## config.mk

```make
export PLATFORM = asap7
export DESIGN_NAME = param_counter
export DESIGN_NICKNAME = d
export VERILOG_FILES = /design/src/rtl/param_counter.sv
export SDC_FILE = /design/constraint.sdc
export NUM_CORES = 1
export LEC_CHECK = 0
export ABC_CLOCK_PERIOD_IN_PS = 686
export CAP_MARGIN = 10
export CORE_MARGIN = 1
export CORE_UTILIZATION = 65
export CORNER = TC
export CTS_CLUSTER_SIZE = 10
export DETAILED_ROUTE_END_ITERATION = 10
export DONT_BUFFER_PORTS = 1
export GPL_ROUTABILITY_DRIVEN = 0
export PLACE_DENSITY_LB_ADDON = 0.2
export SLEW_MARGIN = 15
export SYNTH_ARGS = -nofsm -noshare
export SYNTH_HDL_FRONTEND = slang
export SYNTH_SLANG_ARGS = --single-unit
```

## constraint.sdc

```tcl
# times in ps, capacitances in fF
create_clock -name clk -period 686 [get_ports clk]
set_input_delay 34.3 -clock clk [delete_from_list [all_inputs] [get_ports clk]]
set_output_delay 34.3 -clock clk [all_outputs]
set_load 1 [all_outputs]
```

## src/rtl/param_counter.sv

```systemverilog
// param_counter
//
// Purpose:
//   Modulo-MODULUS up/down counter with a clock prescaler, wrap or saturate
//   behaviour at the limits, synchronous clear and load, and registered
//   step (tick) and terminal-count (tc) pulses.
//
// Parameters:
//   WIDTH     width of count_o and load_val_i
//   MODULUS   number of count states, count_o runs 0..MODULUS-1
//   PRESCALE  clk cycles (while enabled) per count step
//
// Ports:
//   clk         input   1      rising-edge clock
//   rst         input   1      asynchronous active-low reset
//   en_i        input   1      enables the prescaler and counting
//   up_i        input   1      1 = count up, 0 = count down
//   sat_i       input   1      0 = wrap at the limits, 1 = saturate
//   clr_i       input   1      synchronous clear (highest priority)
//   load_i      input   1      synchronous load of load_val_i
//   load_val_i  input   WIDTH  value to load, clamped to MODULUS-1
//   count_o     output  WIDTH  registered count
//   tick_o      output  1      one-cycle pulse after each count step
//   tc_o        output  1      one-cycle pulse after a step taken from the limit
module param_counter #(
  parameter int WIDTH    = 6,
  parameter int MODULUS  = 10,
  parameter int PRESCALE = 1
) (
  input  logic             clk,
  input  logic             rst,
  input  logic             en_i,
  input  logic             up_i,
  input  logic             sat_i,
  input  logic             clr_i,
  input  logic             load_i,
  input  logic [WIDTH-1:0] load_val_i,
  output logic [WIDTH-1:0] count_o,
  output logic             tick_o,
  output logic             tc_o
);

  // Illegal parameter combinations stop elaboration outright.
  if (MODULUS < 2) begin : g_badModulusLow
    $fatal(1, "param_counter: MODULUS must be at least 2");
  end
  if (MODULUS > (2 ** WIDTH)) begin : g_badModulusHigh
    $fatal(1, "param_counter: MODULUS must not exceed 2**WIDTH");
  end
  if (PRESCALE < 1) begin : g_badPrescale
    $fatal(1, "param_counter: PRESCALE must be at least 1");
  end

  localparam int PW = $clog2(PRESCALE) + 1;

  localparam logic [WIDTH-1:0] CMAX  = WIDTH'(MODULUS - 1);
  localparam logic [WIDTH-1:0] CZERO = '0;
  localparam logic [WIDTH-1:0] CONE  = WIDTH'(1);
  localparam logic [PW-1:0]    PMAX  = PW'(PRESCALE - 1);
  localparam logic [PW-1:0]    PONE  = PW'(1);

  logic [WIDTH-1:0] r_count;
  logic [PW-1:0]    r_pre;
  logic             r_tick;
  logic             r_tc;

  logic             w_step;
  logic             w_atLimit;
  logic [WIDTH-1:0] w_next;
  logic [WIDTH-1:0] w_loadClamped;

  assign w_step = en_i && (r_pre == PMAX);

  // The limit depends on direction: top of range going up, zero going down.
  assign w_atLimit = up_i ? (r_count == CMAX) : (r_count == CZERO);

  // Next count on a step; never leaves 0..MODULUS-1 because the limit case
  // is handled explicitly instead of relying on binary overflow.
  always_comb begin
    w_next = r_count;
    if (up_i) begin
      if (w_atLimit) w_next = sat_i ? CMAX : CZERO;
      else           w_next = r_count + CONE;
    end else begin
      if (w_atLimit) w_next = sat_i ? CZERO : CMAX;
      else           w_next = r_count - CONE;
    end
  end

  assign w_loadClamped = (load_val_i > CMAX) ? CMAX : load_val_i;

  always_ff @(posedge clk or negedge rst) begin
    if (!rst) begin
      r_count <= '0;
      r_pre   <= '0;
      r_tick  <= 1'b0;
      r_tc    <= 1'b0;
    end else if (clr_i) begin
      r_count <= '0;
      r_pre   <= '0;
      r_tick  <= 1'b0;
      r_tc    <= 1'b0;
    end else if (load_i) begin
      r_count <= w_loadClamped;
      r_pre   <= '0;
      r_tick  <= 1'b0;
      r_tc    <= 1'b0;
    end else begin
      r_tick <= w_step;
      r_tc   <= w_step && w_atLimit;
      // Prescaler phase is frozen while disabled so a pause simply delays the step.
      if (en_i) begin
        r_pre <= w_step ? '0 : (r_pre + PONE);
      end
      if (w_step) begin
        r_count <= w_next;
      end
    end
  end

  assign count_o = r_count;
  assign tick_o  = r_tick;
  assign tc_o    = r_tc;

endmodule

```

# Word-level counts from Yosys, hierarchy flattened
# Cells that the tools add are included.
dict set report word_totals {
  latch_bits 0
  mem_bits_ro 0
  output_inout_bits 8
  n_memories 0
  ff_bits 9
  input_bits 13
  elab_cells 33
  ramBits 0
}
dict set report classes {
  n_reduce_logical 5
  n_eq_ne 1
  div_mod_pow 0
  order_cmp 1
  bitwise 1
  n_mul 0
  mux 18
  add_sub_neg 3
  n_shift 0
}
# op n
set ops {}
lappend ops {{6-bit two-way mux} 7}
lappend ops {{1-bit two-way mux} 9}
lappend ops {{4-bit two-way mux} 2}
lappend ops {{6-bit by 1-bit adder with 6-bit output (second input constant)} 1}
lappend ops {{6-bit by 4-bit equality test with 1-bit output (second input constant)} 1}
lappend ops {{6-bit by 4-bit greater-than comparator with 1-bit output (second input constant)} 1}
lappend ops {{6-bit zero test} 1}
lappend ops {{3-bit nonzero test} 2}
lappend ops {{6-bit by 1-bit subtractor with 6-bit output (second input constant)} 1}
lappend ops {{1-bit logical AND} 2}
lappend ops {{1-bit adder (second input constant)} 1}
lappend ops {{1-bit inverter} 1}

# Longest topological paths before layout
# Gate-level depths: netlist of the first run.
dict set report depth {
  ltp_word 7
  ltp_mapped 6
  mapped_depth_nobuf 5
}

# Least setup slack after synthesis of the first run
# OpenSTA, ideal clock, no wires.
dict set report synth_path {
  path_kind {reg2reg}
  from {register r_count[1], in the netlist count_o[1]}
  to {register r_count[3], in the netlist count_o[3]}
  period_less_slack_ps 230.5
  path_stages_with_launch 6
  path_slack_ps 455.5
  t_required_ps 667.0
  t_arrival_ps 211.5
  setup_ps 19.0
  n_path_buf 0
  cell_sequence {DFFASRHQNx1 AND3x1 AND2x2 AND5x1 AO21x1 OA31x2}
}
dict set report synth_via {
  elab_chain_len 7
  elab_cells_between_ends 11
  cone_classes {add/sub: 2; eq/ne: 1; mux: 7; reduce/logical: 1}
}
# element line
set synth_lines {}
lappend synth_lines {{start, declared} 62} ;# logic [WIDTH-1:0] r_count;
lappend synth_lines {{start signal, assigned} 104} ;# r_count <= w_loadClamped;
lappend synth_lines {{start signal, assigned} 116} ;# r_count <= w_next;
lappend synth_lines {{parallel branches: the longest is 3 deep, another holds 6-bit by 1-bit subtractor with 6-bit output} --}
lappend synth_lines {{6-bit two-way mux *} 81} ;# if (up_i) begin
lappend synth_lines {{6-bit two-way mux *} 115} ;# if (w_step) begin
lappend synth_lines {{6-bit two-way mux *} 103} ;# end else if (load_i) begin
lappend synth_lines {{6-bit two-way mux *} 98} ;# end else if (clr_i) begin
# Every way passes the cells marked *. The select of a mux whose other input is x is not followed.
# A chain may end at the register's enable or synchronous reset.

# Final worst setup path of the first run
dict set report layout_path {
  from {register r_count[0], in the netlist count_o[0]}
  to {register r_count[4], in the netlist count_o[4]}
}
# The elaborated chain is that of the path after synthesis.

==> metrics.log, run 1 <==
INFO  metric via_per_inst = 6.800
INFO  metric irDropWorstVdd = 0.8178 mV
INFO  metric synth_seq_cells = 9
INFO  metric post-route-min-period = 260.7 ps
INFO  metric preCtsSetupSlack = 429.9 ps
INFO  metric crit_fanout = 8
INFO  metric h-tree-depth = 1
INFO  metric slew_headroom = 64.97%
INFO  metric crit_end = count_o[4]$_DFFE_PN0P_
INFO  metric critical_path.cell_chain = INVx8 -> AND3x2 -> AO22x1 -> AND4x1 -> OA21x2
INFO  metric initialDrtViolationCount = 15
INFO  metric die_width = 6.065 µm
INFO  metric dominant_cell_type_by_area_after_synthesis = DFFASRHQNx1_ASAP7_75t_R
INFO  metric antenna-diode-count = 0
INFO  metric worstSetupStartpoint = count_o[0]$_DFFE_PN0P_
INFO  metric stage_delay_of_the_slowest_cell_on_the_critical_path = 105 ps
INFO  metric p_seq_share = 29.4%
INFO  metric final_layout_size_suffix_gt1_share = 35.05%
INFO  metric fmax = 3.835 GHz
INFO  metric fp.coreArea = 15.10 µm²
INFO  metric area.growth.synth_to_final = 14.66%
INFO  metric grt_usage = 8.418%
INFO  metric global_route_wire_length_before_repair = 368 µm
INFO  metric power.density = 3388 nW/µm²
INFO  metric fin_worst_hold_slack = 3.056 ps
INFO  metric floorplan.rows = 14
INFO  metric drcViolationCount = 0
INFO  metric setup_ws = 425.3 ps
INFO  metric timing.rr.end = count_o[4]$_DFFE_PN0P_
INFO  metric final_net_count = 111
INFO  metric p_switching = 14.04 µW
INFO  metric synth.top_cells.by_count = 12 x INVx1_ASAP7_75t_R, 9 x DFFASRHQNx1_ASAP7_75t_R, 7 x AND2x2_ASAP7_75t_R
INFO  metric clock_latency = 41 ps
INFO  metric mappedNetlistArea = 10.75 µm²
INFO  metric setup_total_negative_slack = 0 ps
INFO  metric port_buffers = 0
INFO  metric cp_slowest_cell = DFFASRHQNx1_ASAP7_75t_R
INFO  metric worstMarginPinSlew = 112.1 ps
INFO  metric sequential_cell_area_fraction_in_the_yosys_report = 31.75%
INFO  metric seq_area = 3.412 µm²
INFO  metric outcome = finished clean
INFO  metric floorplan.io_pins = 21
INFO  metric drt_pre_antenna_iters = 3
INFO  metric synth.yosys.warnings = 1
INFO  metric wl_per_cell = 1.848 µm
INFO  metric final_antenna_net_count = 0
INFO  metric combPwrFrac = 30.4%
INFO  metric rsz0062_at_grt = false
INFO  metric worst-r2r-setup-slack = 425 ps
INFO  metric cts_tree = done
INFO  metric postCtsSetupBuffers = 0
INFO  metric setup_viol = 0
INFO  metric hold_path_class = primary input to register
INFO  metric via_count = 850
INFO  metric critPathLaunchType = register
INFO  metric grt.overflow.total = 0
INFO  metric synthArstFlopShare = 100.0%
INFO  metric grt_pass1_vias = 813
INFO  metric postLayoutCoreUtil = 81.56%
INFO  metric min_period_over_period = 38.01%
INFO  metric die_height = 6.065 µm
INFO  metric synth.avg_cell_area = 0.1295 µm²
INFO  metric grt_start_max_net_pins = 10
INFO  metric worst-endpoint-arrival = 285 ps
INFO  metric post_synth_num_cell_types = 30
INFO  metric area_fraction_of_the_dominant_cell_type_after_synthesis = 31.75%
INFO  metric tritoncts_num_sinks = 9
INFO  metric worstHoldPathCells = 2
INFO  metric clkPwrFrac = 40.2%
INFO  metric synth_most_common_cell = INVx1_ASAP7_75t_R
INFO  metric postRouteWirelength = 231 µm
INFO  metric tritoncts.num_buffers = 3
INFO  metric gate_count_after_technology_mapping = 83
INFO  metric cts-root-buf = BUFx2_ASAP7_75t_R
INFO  metric power.leakage = 0.008284 µW
INFO  metric dominantRegCellSynth = DFFASRHQNx1_ASAP7_75t_R
INFO  metric p_int = 27.69 µW
INFO  metric finalHoldViolations = 0
INFO  metric multiInputGateArea = 6.167 µm²
INFO  metric max_cap_violations = 0
INFO  metric initial_utilization = 71.14%
INFO  metric critical_path.endpoint_type = register
INFO  metric filler_cell_count = 83
INFO  metric place_hpwl = 174.1 µm
INFO  metric fp.dieArea = 36.78 µm²
INFO  metric clock_skew = 2.832 ps
INFO  metric depth_of_the_most_critical_reg_to_reg_path = 5
INFO  metric clk_transition_reported_paths = 21 ps
INFO  metric swShare = 33.63%
INFO  metric critical_path_required = 710 ps
INFO  metric ctsLongestPathBuffers = 2
INFO  metric timing.setup.critical_path_class = register to register
INFO  metric maxSlewViolCount = 0
INFO  metric post_synth_main_area_contributors = DFFASRHQNx1_ASAP7_75t_R 32%, XNOR2x2_ASAP7_75t_R 6.0%, AND2x2_ASAP7_75t_R 5.7%
INFO  metric rr_startpoint = count_o[0]$_DFFE_PN0P_
placed cells by master (no fill, tap or decap), types with 3 or more instances in the layout:
cell type	instances
AND2x2_ASAP7_75t_R	7
AND3x1_ASAP7_75t_R	5
AO21x1_ASAP7_75t_R	5
AOI21x1_ASAP7_75t_R	3
BUFx2_ASAP7_75t_R	8
DFFASRHQNx1_ASAP7_75t_R	9
INVx1_ASAP7_75t_R	12
NAND2x1_ASAP7_75t_R	4
OA211x2_ASAP7_75t_R	3
OA21x2_ASAP7_75t_R	3
OR3x1_ASAP7_75t_R	4
TIEHIx1_ASAP7_75t_R	9
XNOR2x2_ASAP7_75t_R	4
how the worst min path moves through the flow:
stage,startpoint,to,slack (ps)
final,clr_i,count_o[4]$_DFFE_PN0P_,3
after global routing,clr_i,count_o[4]$_DFFE_PN0P_,1
after CTS,clr_i,count_o[4]$_DFFE_PN0P_,3
after detailed placement,rst,tick_o$_DFF_PN0_,13
after global placement,rst,r_pre$_DFFE_PN0P_,13
after floorplan,rst,count_o[0]$_DFFE_PN0P_,13
flip-flops by register name (all words and copies together), names as in the netlist:
register and cells:
tc_o 1, r_pre 1, tick_o 1, count_o 6
routing by layer:
layer  track usage [%]  wire length (µm)  vias to the layer above
M7                   0                 0                        -
M6                   0                 0                        0
M5               3.436                10                        0
M4               5.370                43                       12
M3               17.46               111                       80
M2               15.06                65                      448
M1                   -                 -                      310
cell type report:
type | count | area share (%)
sequential | 9 | 27.69
inverter | 14 | 6.036
clock buffer | 4 | 3.432
timing repair buffer | 5 | 2.959
multi-input combinational | 56 | 50.06
tap | 28 | 6.627
tie | 9 | 3.195
critical path, delay by kind of cell (launching register included):
family,cells,cell delay (ps)
flops,1,105
simple gates,2,68
compound gates,2,52
buf+inv,1,19
kinds of logic (layout without fill, tap and decap cells):
| family | count (synthesis) | count (layout) | synth area share, % |
|---|---|---|---|
| simple gates | 29 | 29 | 25.51 |
| other cells | 1 | 9 | 0.4071 |
| xor+xnor | 4 | 4 | 5.970 |
| buf+inv | 17 | 23 | 10.45 |
| compound gates | 23 | 23 | 25.92 |
| flops | 9 | 9 | 31.75 |
power groups by stage:
stage	registers (µW)	logic (µW)	clock network (µW)
floorplan	11.7	12.6	0
global placement	12.5	11.6	0
detailed placement	12.5	11.7	0
CTS	12.3	12.6	16.7
global route	12.3	13.2	17.3
finish	12.3	12.7	16.8
what timing repair did:
item	in CTS	in global routing
hold buffers	5	0
endpoints found under the hold margin	11	0
gates resized for setup	0	0
stage by stage:
stage                     std cells  power [µW]  area [µm²]
after CTS                       125       41.57       12.32
after global placement          116       24.04       11.53
after floorplan                  91       24.30       11.10
after global routing            125       42.83       12.32
final                           125       41.73       12.32
after detailed placement        116       24.25       11.53
(Power assumes the default switching activity.)
==> run 2: changes to the inputs <==
- ABC_AREA: not set -> 1
- ABC_CLOCK_PERIOD_IN_PS: 686 -> 260
- CORE_ASPECT_RATIO: not set -> 1.2
- CORE_UTILIZATION: 65 -> 61
- clock period: 686 -> 260 ps (I/O delays scaled with it)
==> run 2 against run 1 <==
Against the previous run: global-route usage shrank 0.37 points; worst setup slack lost 410 ps; routed wire length grew 13%; synthesized area grew 14%; flip-flop and latch count is the same; clock skew shrank 0.66 ps; sequential power grew to 2.5 times the previous value; cell area grew 23%; synthesized cell count grew 14%; first-iteration DRC count shrank 13%; critical path depth grew 1; largest cell class unchanged; highest routed layer unchanged.
==> metrics.log, run 2 <==
INFO  metric outcome = finished clean
INFO  metric preCtsSetupSlack = 6.726 ps
INFO  metric number_of_flip_flops_under_the_largest_register_name = 6
INFO  metric slew_headroom = 80.34%
INFO  metric mappedNetlistArea = 12.23 µm²
INFO  metric swShare = 41.57%
INFO  metric initialDrtViolationCount = 13
INFO  metric cp.buffers_inverters = 1
INFO  metric setup_viol = 0
INFO  metric layout_common_cells = 21 x BUFx2_ASAP7_75t_R, 14 x INVx1_ASAP7_75t_R, 10 x NAND2x1_ASAP7_75t_R
INFO  metric combPwrFrac = 47.4%
INFO  metric power.leakage = 0.01099 µW
INFO  metric clock_skew = 2.169 ps
INFO  metric rsz0062_at_grt = false
INFO  metric gate_count_after_technology_mapping = 95
INFO  metric cts-root-buf = BUFx2_ASAP7_75t_R
INFO  metric worst-endpoint-arrival = 273 ps
INFO  metric area_fraction_of_the_dominant_cell_type_after_synthesis = 27.89%
INFO  metric clk_transition_reported_paths = 20 ps
INFO  metric setup_ws = 10.73 ps
INFO  metric h-tree-depth = 1
INFO  metric grt_start_max_net_pins = 10
INFO  metric drt_pre_antenna_iters = 2
INFO  metric die_height = 6.904 µm
INFO  metric critPathLaunchType = register
INFO  metric ctsLongestPathBuffers = 2
INFO  metric grt_usage = 8.051%
INFO  metric critical_path_required = 284 ps
INFO  metric filler_cell_count = 75
INFO  metric setup_total_negative_slack = 0 ps
INFO  metric crit_fanout = 4
INFO  metric antenna-diode-count = 0
INFO  metric place_hpwl = 181.5 µm
INFO  metric tritoncts.num_buffers = 3
INFO  metric p_seq_share = 26.4%
INFO  metric initial_utilization = 65.80%
INFO  metric die_width = 6.087 µm
INFO  metric synthArstFlopShare = 100.0%
INFO  metric fp.dieArea = 42.02 µm²
INFO  metric drcViolationCount = 0
INFO  metric cts_tree = done
INFO  metric p_switching = 49.41 µW
INFO  metric synth.top_cells.by_count = 14 x INVx1_ASAP7_75t_R, 10 x NAND2x1_ASAP7_75t_R, 9 x DFFASRHQNx1_ASAP7_75t_R
INFO  metric max_cap_violations = 0
INFO  metric dominant_cell_type_by_area_after_synthesis = DFFASRHQNx1_ASAP7_75t_R
INFO  metric floorplan.io_pins = 21
INFO  metric clkPwrFrac = 26.3%
INFO  metric stage_delay_of_the_slowest_cell_on_the_critical_path = 83 ps
INFO  metric clock_latency = 40 ps
INFO  metric final_layout_size_suffix_gt1_share = 40.16%
INFO  metric via_count = 956
INFO  metric final_common_cell = BUFx2_ASAP7_75t_R
INFO  metric synth_most_common_cell = INVx1_ASAP7_75t_R
INFO  metric min_period_over_period = 95.87%
INFO  metric post_synth_main_area_contributors = DFFASRHQNx1_ASAP7_75t_R 28%, XOR2x2_ASAP7_75t_R 7.9%, OAI21x1_ASAP7_75t_R 7.6%
INFO  metric grt.overflow.total = 0
INFO  metric synth.yosys.warnings = 1
INFO  metric finalHoldViolations = 0
INFO  metric synth.avg_cell_area = 0.1288 µm²
INFO  metric port_buffers = 0
INFO  metric tritoncts_num_sinks = 9
INFO  metric hold_path_class = primary input to register
INFO  metric p_int = 69.43 µW
INFO  metric fmax = 4.012 GHz
INFO  metric final_antenna_net_count = 0
INFO  metric critical_path.top_delay_family = simple AND/OR/NAND/NOR gates
INFO  metric sequential_cell_area_fraction_in_the_yosys_report = 27.89%
INFO  metric worstMarginPinSlew = 62.90 ps
INFO  metric critical_path.endpoint_type = register
INFO  metric synth_seq_cells = 9
INFO  metric place_inst = 138
INFO  metric via_per_inst = 5.938
INFO  metric post_layout_nonfiller_instances = 161
INFO  metric post_synth_num_cell_types = 25
INFO  metric maxSlewViolCount = 0
INFO  metric post_cts_resized = 0
INFO  metric dominantRegCellSynth = DFFASRHQNx1_ASAP7_75t_R
INFO  metric power.density = 7853 nW/µm²
INFO  metric irDropWorstVdd = 2.202 mV
INFO  metric area.growth.synth_to_final = 23.71%
INFO  metric postRouteWirelength = 260 µm
INFO  metric critical_path.cell_chain = NAND2x2 -> NOR3x2 -> OAI21x1 -> AND2x2 -> AO21x1 -> BUFx2
INFO  metric final_net_count = 141
INFO  metric floorplan.rows = 17
INFO  metric grt_pass1_vias = 912
INFO  metric wl_per_cell = 1.615 µm
INFO  metric fp.coreArea = 18.59 µm²
INFO  metric post-route-min-period = 249.3 ps
INFO  metric global_route_wire_length_before_repair = 408 µm
INFO  metric cp_slowest_cell = DFFASRHQNx1_ASAP7_75t_R
INFO  metric timing.setup.critical_path_class = register to register
## run 2: area by class of cell
| cell class | count | area [µm²] | area share [%] |
|---|---|---|---|
| Timing Repair Buffer | 22 | 1.793 | 11.85 |
| Multi-Input combinational cell | 66 | 7.377 | 48.75 |
| Clock buffer | 4 | 0.2916 | 1.927 |
| Inverter | 17 | 0.8748 | 5.780 |
| Sequential cell | 9 | 3.412 | 22.54 |
| Tie cell | 9 | 0.3937 | 2.601 |
| Tap cell | 34 | 0.9914 | 6.551 |
## run 2: tightest hold or removal path, cell delays in order
cell,delay [ps]
OR2x2_ASAP7_75t_R,16
OA21x2_ASAP7_75t_R,21
OAI21x1_ASAP7_75t_R,8
## run 2: worst paths after layout
kind	startpoint	endpoint	slack, ps	cells after the start
worst max-delay path	count_o[3]$_DFFE_PN0P_	count_o[1]$_DFFE_PN0P_	11	6
worst min-delay path	clr_i	count_o[3]$_DFFE_PN0P_	2	3
worst max register to register	count_o[3]$_DFFE_PN0P_	count_o[1]$_DFFE_PN0P_	11	6
worst min register to register	count_o[5]$_DFFE_PN0P_	count_o[5]$_DFFE_PN0P_	65	1
max in group asynchronous	rst	count_o[5]$_DFFE_PN0P_	229	4
min in group asynchronous	rst	count_o[4]$_DFFE_PN0P_	15	4
## run 2: through the flow
stage | hold slack (ps) | cell area (µm²) | power, µW | utilization, %
final | 2.074 | 15.13 | 118.8 | 81.41
after global routing | 1.085 | 15.13 | 122.9 | 81.41
after CTS | 1.781 | 14.84 | 115.4 | 79.84
after detailed placement | -8.030 | 13.31 | 79.63 | 71.61
after global placement | -8.010 | 13.31 | 79.27 | 71.61
after floorplan | -8.163 | 12.58 | 76.99 | -
## run 2: kinds of logic (layout without fill, tap and decap cells)
group	count (synthesis)	count (layout)	synth area share, %
other	1	9	0.3576
buffers and inverters	19	43	11.44
flip-flops	9	9	27.89
AO/OA/AOI/OAI	23	23	20.74
AND/OR/NAND/NOR	37	37	31.70
XOR/XNOR	6	6	7.867
## run 2: metal layers
metal	vias to the layer above	routed length (µm)	GRT usage, %
M1	356	-	-
M2	490	67	13.99
M3	89	140	17.69
M4	21	33	2.311
M5	0	19	4.950
M6	0	0	0
M7	-	0	0
## run 2: timing repair
| action | in CTS | in global routing |
|---|---|---|
| setup buffers | 0 | 2 |
| setup endpoints to repair | 0 | 2 |
| hold buffers | 17 | 0 |
| hold endpoints to repair | 16 | 0 |
## run 2: power groups by stage
stage,Clock [µW],Sequential (µW),Combinational (µW)
finish,31.2,31.3,56.3
global route,33.1,31.4,58.3
CTS,30.7,33.2,51.5
detailed placement,0,33.9,45.8
global placement,0,33.7,45.5
floorplan,0,33.2,43.7
==> run 3: changes to the inputs <==
- CORE_MARGIN: 1 -> 2
- REMOVE_ABC_BUFFERS: not set -> 1
==> run 3 against run 2 <==
Against the previous run: first-iteration DRC count increased by 120%; power increased by 9.8%; sequential share of layout area decreased by 0.26 points; sequential power increased by 3%; clock-buffer cell count unchanged; critical path type unchanged; critical endpoint is now count_o[4]$_DFFE_PN0P_; largest power group unchanged.
==> metrics.log, run 3 (same netlist as run 2, synthesis figures left out) <==
INFO  metric min_period_over_period = 97.54%
INFO  metric filler_cell_count = 73
INFO  metric crit_fanout = 5
INFO  metric die_height = 8.904 µm
INFO  metric place_inst = 139
INFO  metric hold_path_class = primary input to register
INFO  metric grt_usage = 4.512%
INFO  metric global_route_wire_length_before_repair = 414 µm
INFO  metric antenna-diode-count = 0
INFO  metric cts_tree = done
INFO  metric dpl_cell_area = 13.40 µm²
INFO  metric final_common_cell = BUFx2_ASAP7_75t_R
INFO  metric fp.coreArea = 18.34 µm²
INFO  metric floorplan.io_pins = 21
INFO  metric clock_latency = 40 ps
INFO  metric wl_per_cell = 1.537 µm
INFO  metric critPathLaunchType = register
INFO  metric power.density = 8523 nW/µm²
INFO  metric fp.dieArea = 72.01 µm²
INFO  metric h-tree-depth = 1
INFO  metric setup_viol = 0
INFO  metric outcome = finished clean
INFO  metric clock_skew = 2.996 ps
INFO  metric fmax = 3.943 GHz
INFO  metric via_per_inst = 5.506
INFO  metric slew_headroom = 77.35%
INFO  metric irDropWorstVdd = 3.344 mV
INFO  metric setup_total_negative_slack = 0 ps
INFO  metric die_width = 8.087 µm
INFO  metric preCtsSetupSlack = 3.395 ps
INFO  metric via_count = 892
INFO  metric drcViolationCount = 0
INFO  metric final_layout_size_suffix_gt1_share = 40.63%
INFO  metric critical_path_required = 284 ps
INFO  metric finalHoldViolations = 0
INFO  metric worst-r2r-setup-slack = 6 ps
INFO  metric cts-root-buf = BUFx2_ASAP7_75t_R
INFO  metric area.growth.synth_to_final = 25.15%
INFO  metric tritoncts.num_buffers = 3
INFO  metric post_cts_resized = 0
INFO  metric power.leakage = 0.01133 µW
INFO  metric initial_utilization = 66.69%
INFO  metric grt_start_max_net_pins = 10
INFO  metric layout_common_cells = 19 x BUFx2_ASAP7_75t_R, 14 x INVx1_ASAP7_75t_R, 10 x NAND2x1_ASAP7_75t_R
INFO  metric postRouteWirelength = 249 µm
INFO  metric maxSlewViolCount = 0
INFO  metric setup_ws = 6.406 ps
INFO  metric rsz0062_at_grt = true
INFO  metric worst-endpoint-arrival = 278 ps
INFO  metric grt.overflow.total = 0
INFO  metric worstMarginPinSlew = 72.48 ps
INFO  metric final_net_count = 142
INFO  metric post-route-cell-area = 15.31 µm²
INFO  metric place_hpwl = 199.4 µm
INFO  metric fin_worst_hold_slack = 2.260 ps
INFO  metric tritoncts_num_sinks = 9
INFO  metric port_buffers = 0
INFO  metric floorplan.rows = 17
INFO  metric number_of_flip_flops_under_the_largest_register_name = 6
INFO  metric post_layout_nonfiller_instances = 162
INFO  metric clk_transition_reported_paths = 21 ps
INFO  metric grt_pass1_vias = 878
INFO  metric initialDrtViolationCount = 29
INFO  metric drt_pre_antenna_iters = 4
INFO  metric max_cap_violations = 0
INFO  metric timing.setup.critical_path_class = register to register
INFO  metric post-route-min-period = 253.6 ps
INFO  metric final_antenna_net_count = 0
INFO  metric critical_path.endpoint_type = register
INFO  metric ctsLongestPathBuffers = 2
[run 3: metrics by stage]
step                      total power, µW  util [%]
after global placement              79.64     73.05
after floorplan                     73.75         -
final                               130.5     83.47
after CTS                           128.1     81.32
after detailed placement            80.06     73.05
after global routing                135.5     83.47
[run 3: final timing paths]
kind / from / endpoint / cells past startpoint
min: clr_i / count_o[3]$_DFFE_PN0P_ / 3
min reg2reg: count_o[5]$_DFFE_PN0P_ / count_o[5]$_DFFE_PN0P_ / 1
max in group asynchronous: rst / count_o[0]$_DFFE_PN0P_ / 4
max reg2reg: count_o[0]$_DFFE_PN0P_ / count_o[4]$_DFFE_PN0P_ / 7
max: count_o[0]$_DFFE_PN0P_ / count_o[4]$_DFFE_PN0P_ / 7
min in group asynchronous: rst / count_o[3]$_DFFE_PN0P_ / 4
[run 3: where the power goes]
group	internal, µW	leakage (µW)	switching [µW]
sequential	28.8	0.00135	3.48
combinational	25.2	0.00947	29.6
clock	27.8	0.000512	15.6
total	81.8	0.0113	48.7
[run 3: layout make-up]
class / count / area, µm² / area share, %
Clock buffer: 4 / 0.4228 / 2.762
Multi-Input combinational cell: 66 / 7.377 / 48.19
Timing Repair Buffer: 23 / 1.837 / 12.00
Inverter: 17 / 0.8748 / 5.714
Sequential cell: 9 / 3.412 / 22.29
Tap cell: 34 / 0.9914 / 6.476
Tie cell: 9 / 0.3937 / 2.571
[run 3: worst max-delay path: stages, from the launching register on]
cell and delay, ps:
DFFASRHQNx1_ASAP7_75t_R 87, INVx6_ASAP7_75t_R 20, NAND2x2_ASAP7_75t_R 21, NOR2x2_ASAP7_75t_R 16
AND3x1_ASAP7_75t_R 17, OA21x2_ASAP7_75t_R 24, XOR2x2_ASAP7_75t_R 33, AND2x4_ASAP7_75t_R 18
[run 3: per-layer routing]
layer	vias to the layer above	track usage [%]	wire length [µm]
M7	-	0	0
M6	0	0	0
M5	0	1.574	10
M4	11	3.007	36
M3	64	9.016	121
M2	459	8.386	80
M1	358	-	-
[run 3: timing repair]
action	CTS	global route
hold endpoints to repair	16	1
hold buffers	15	1
setup endpoints to repair	0	3
setup buffers	0	3
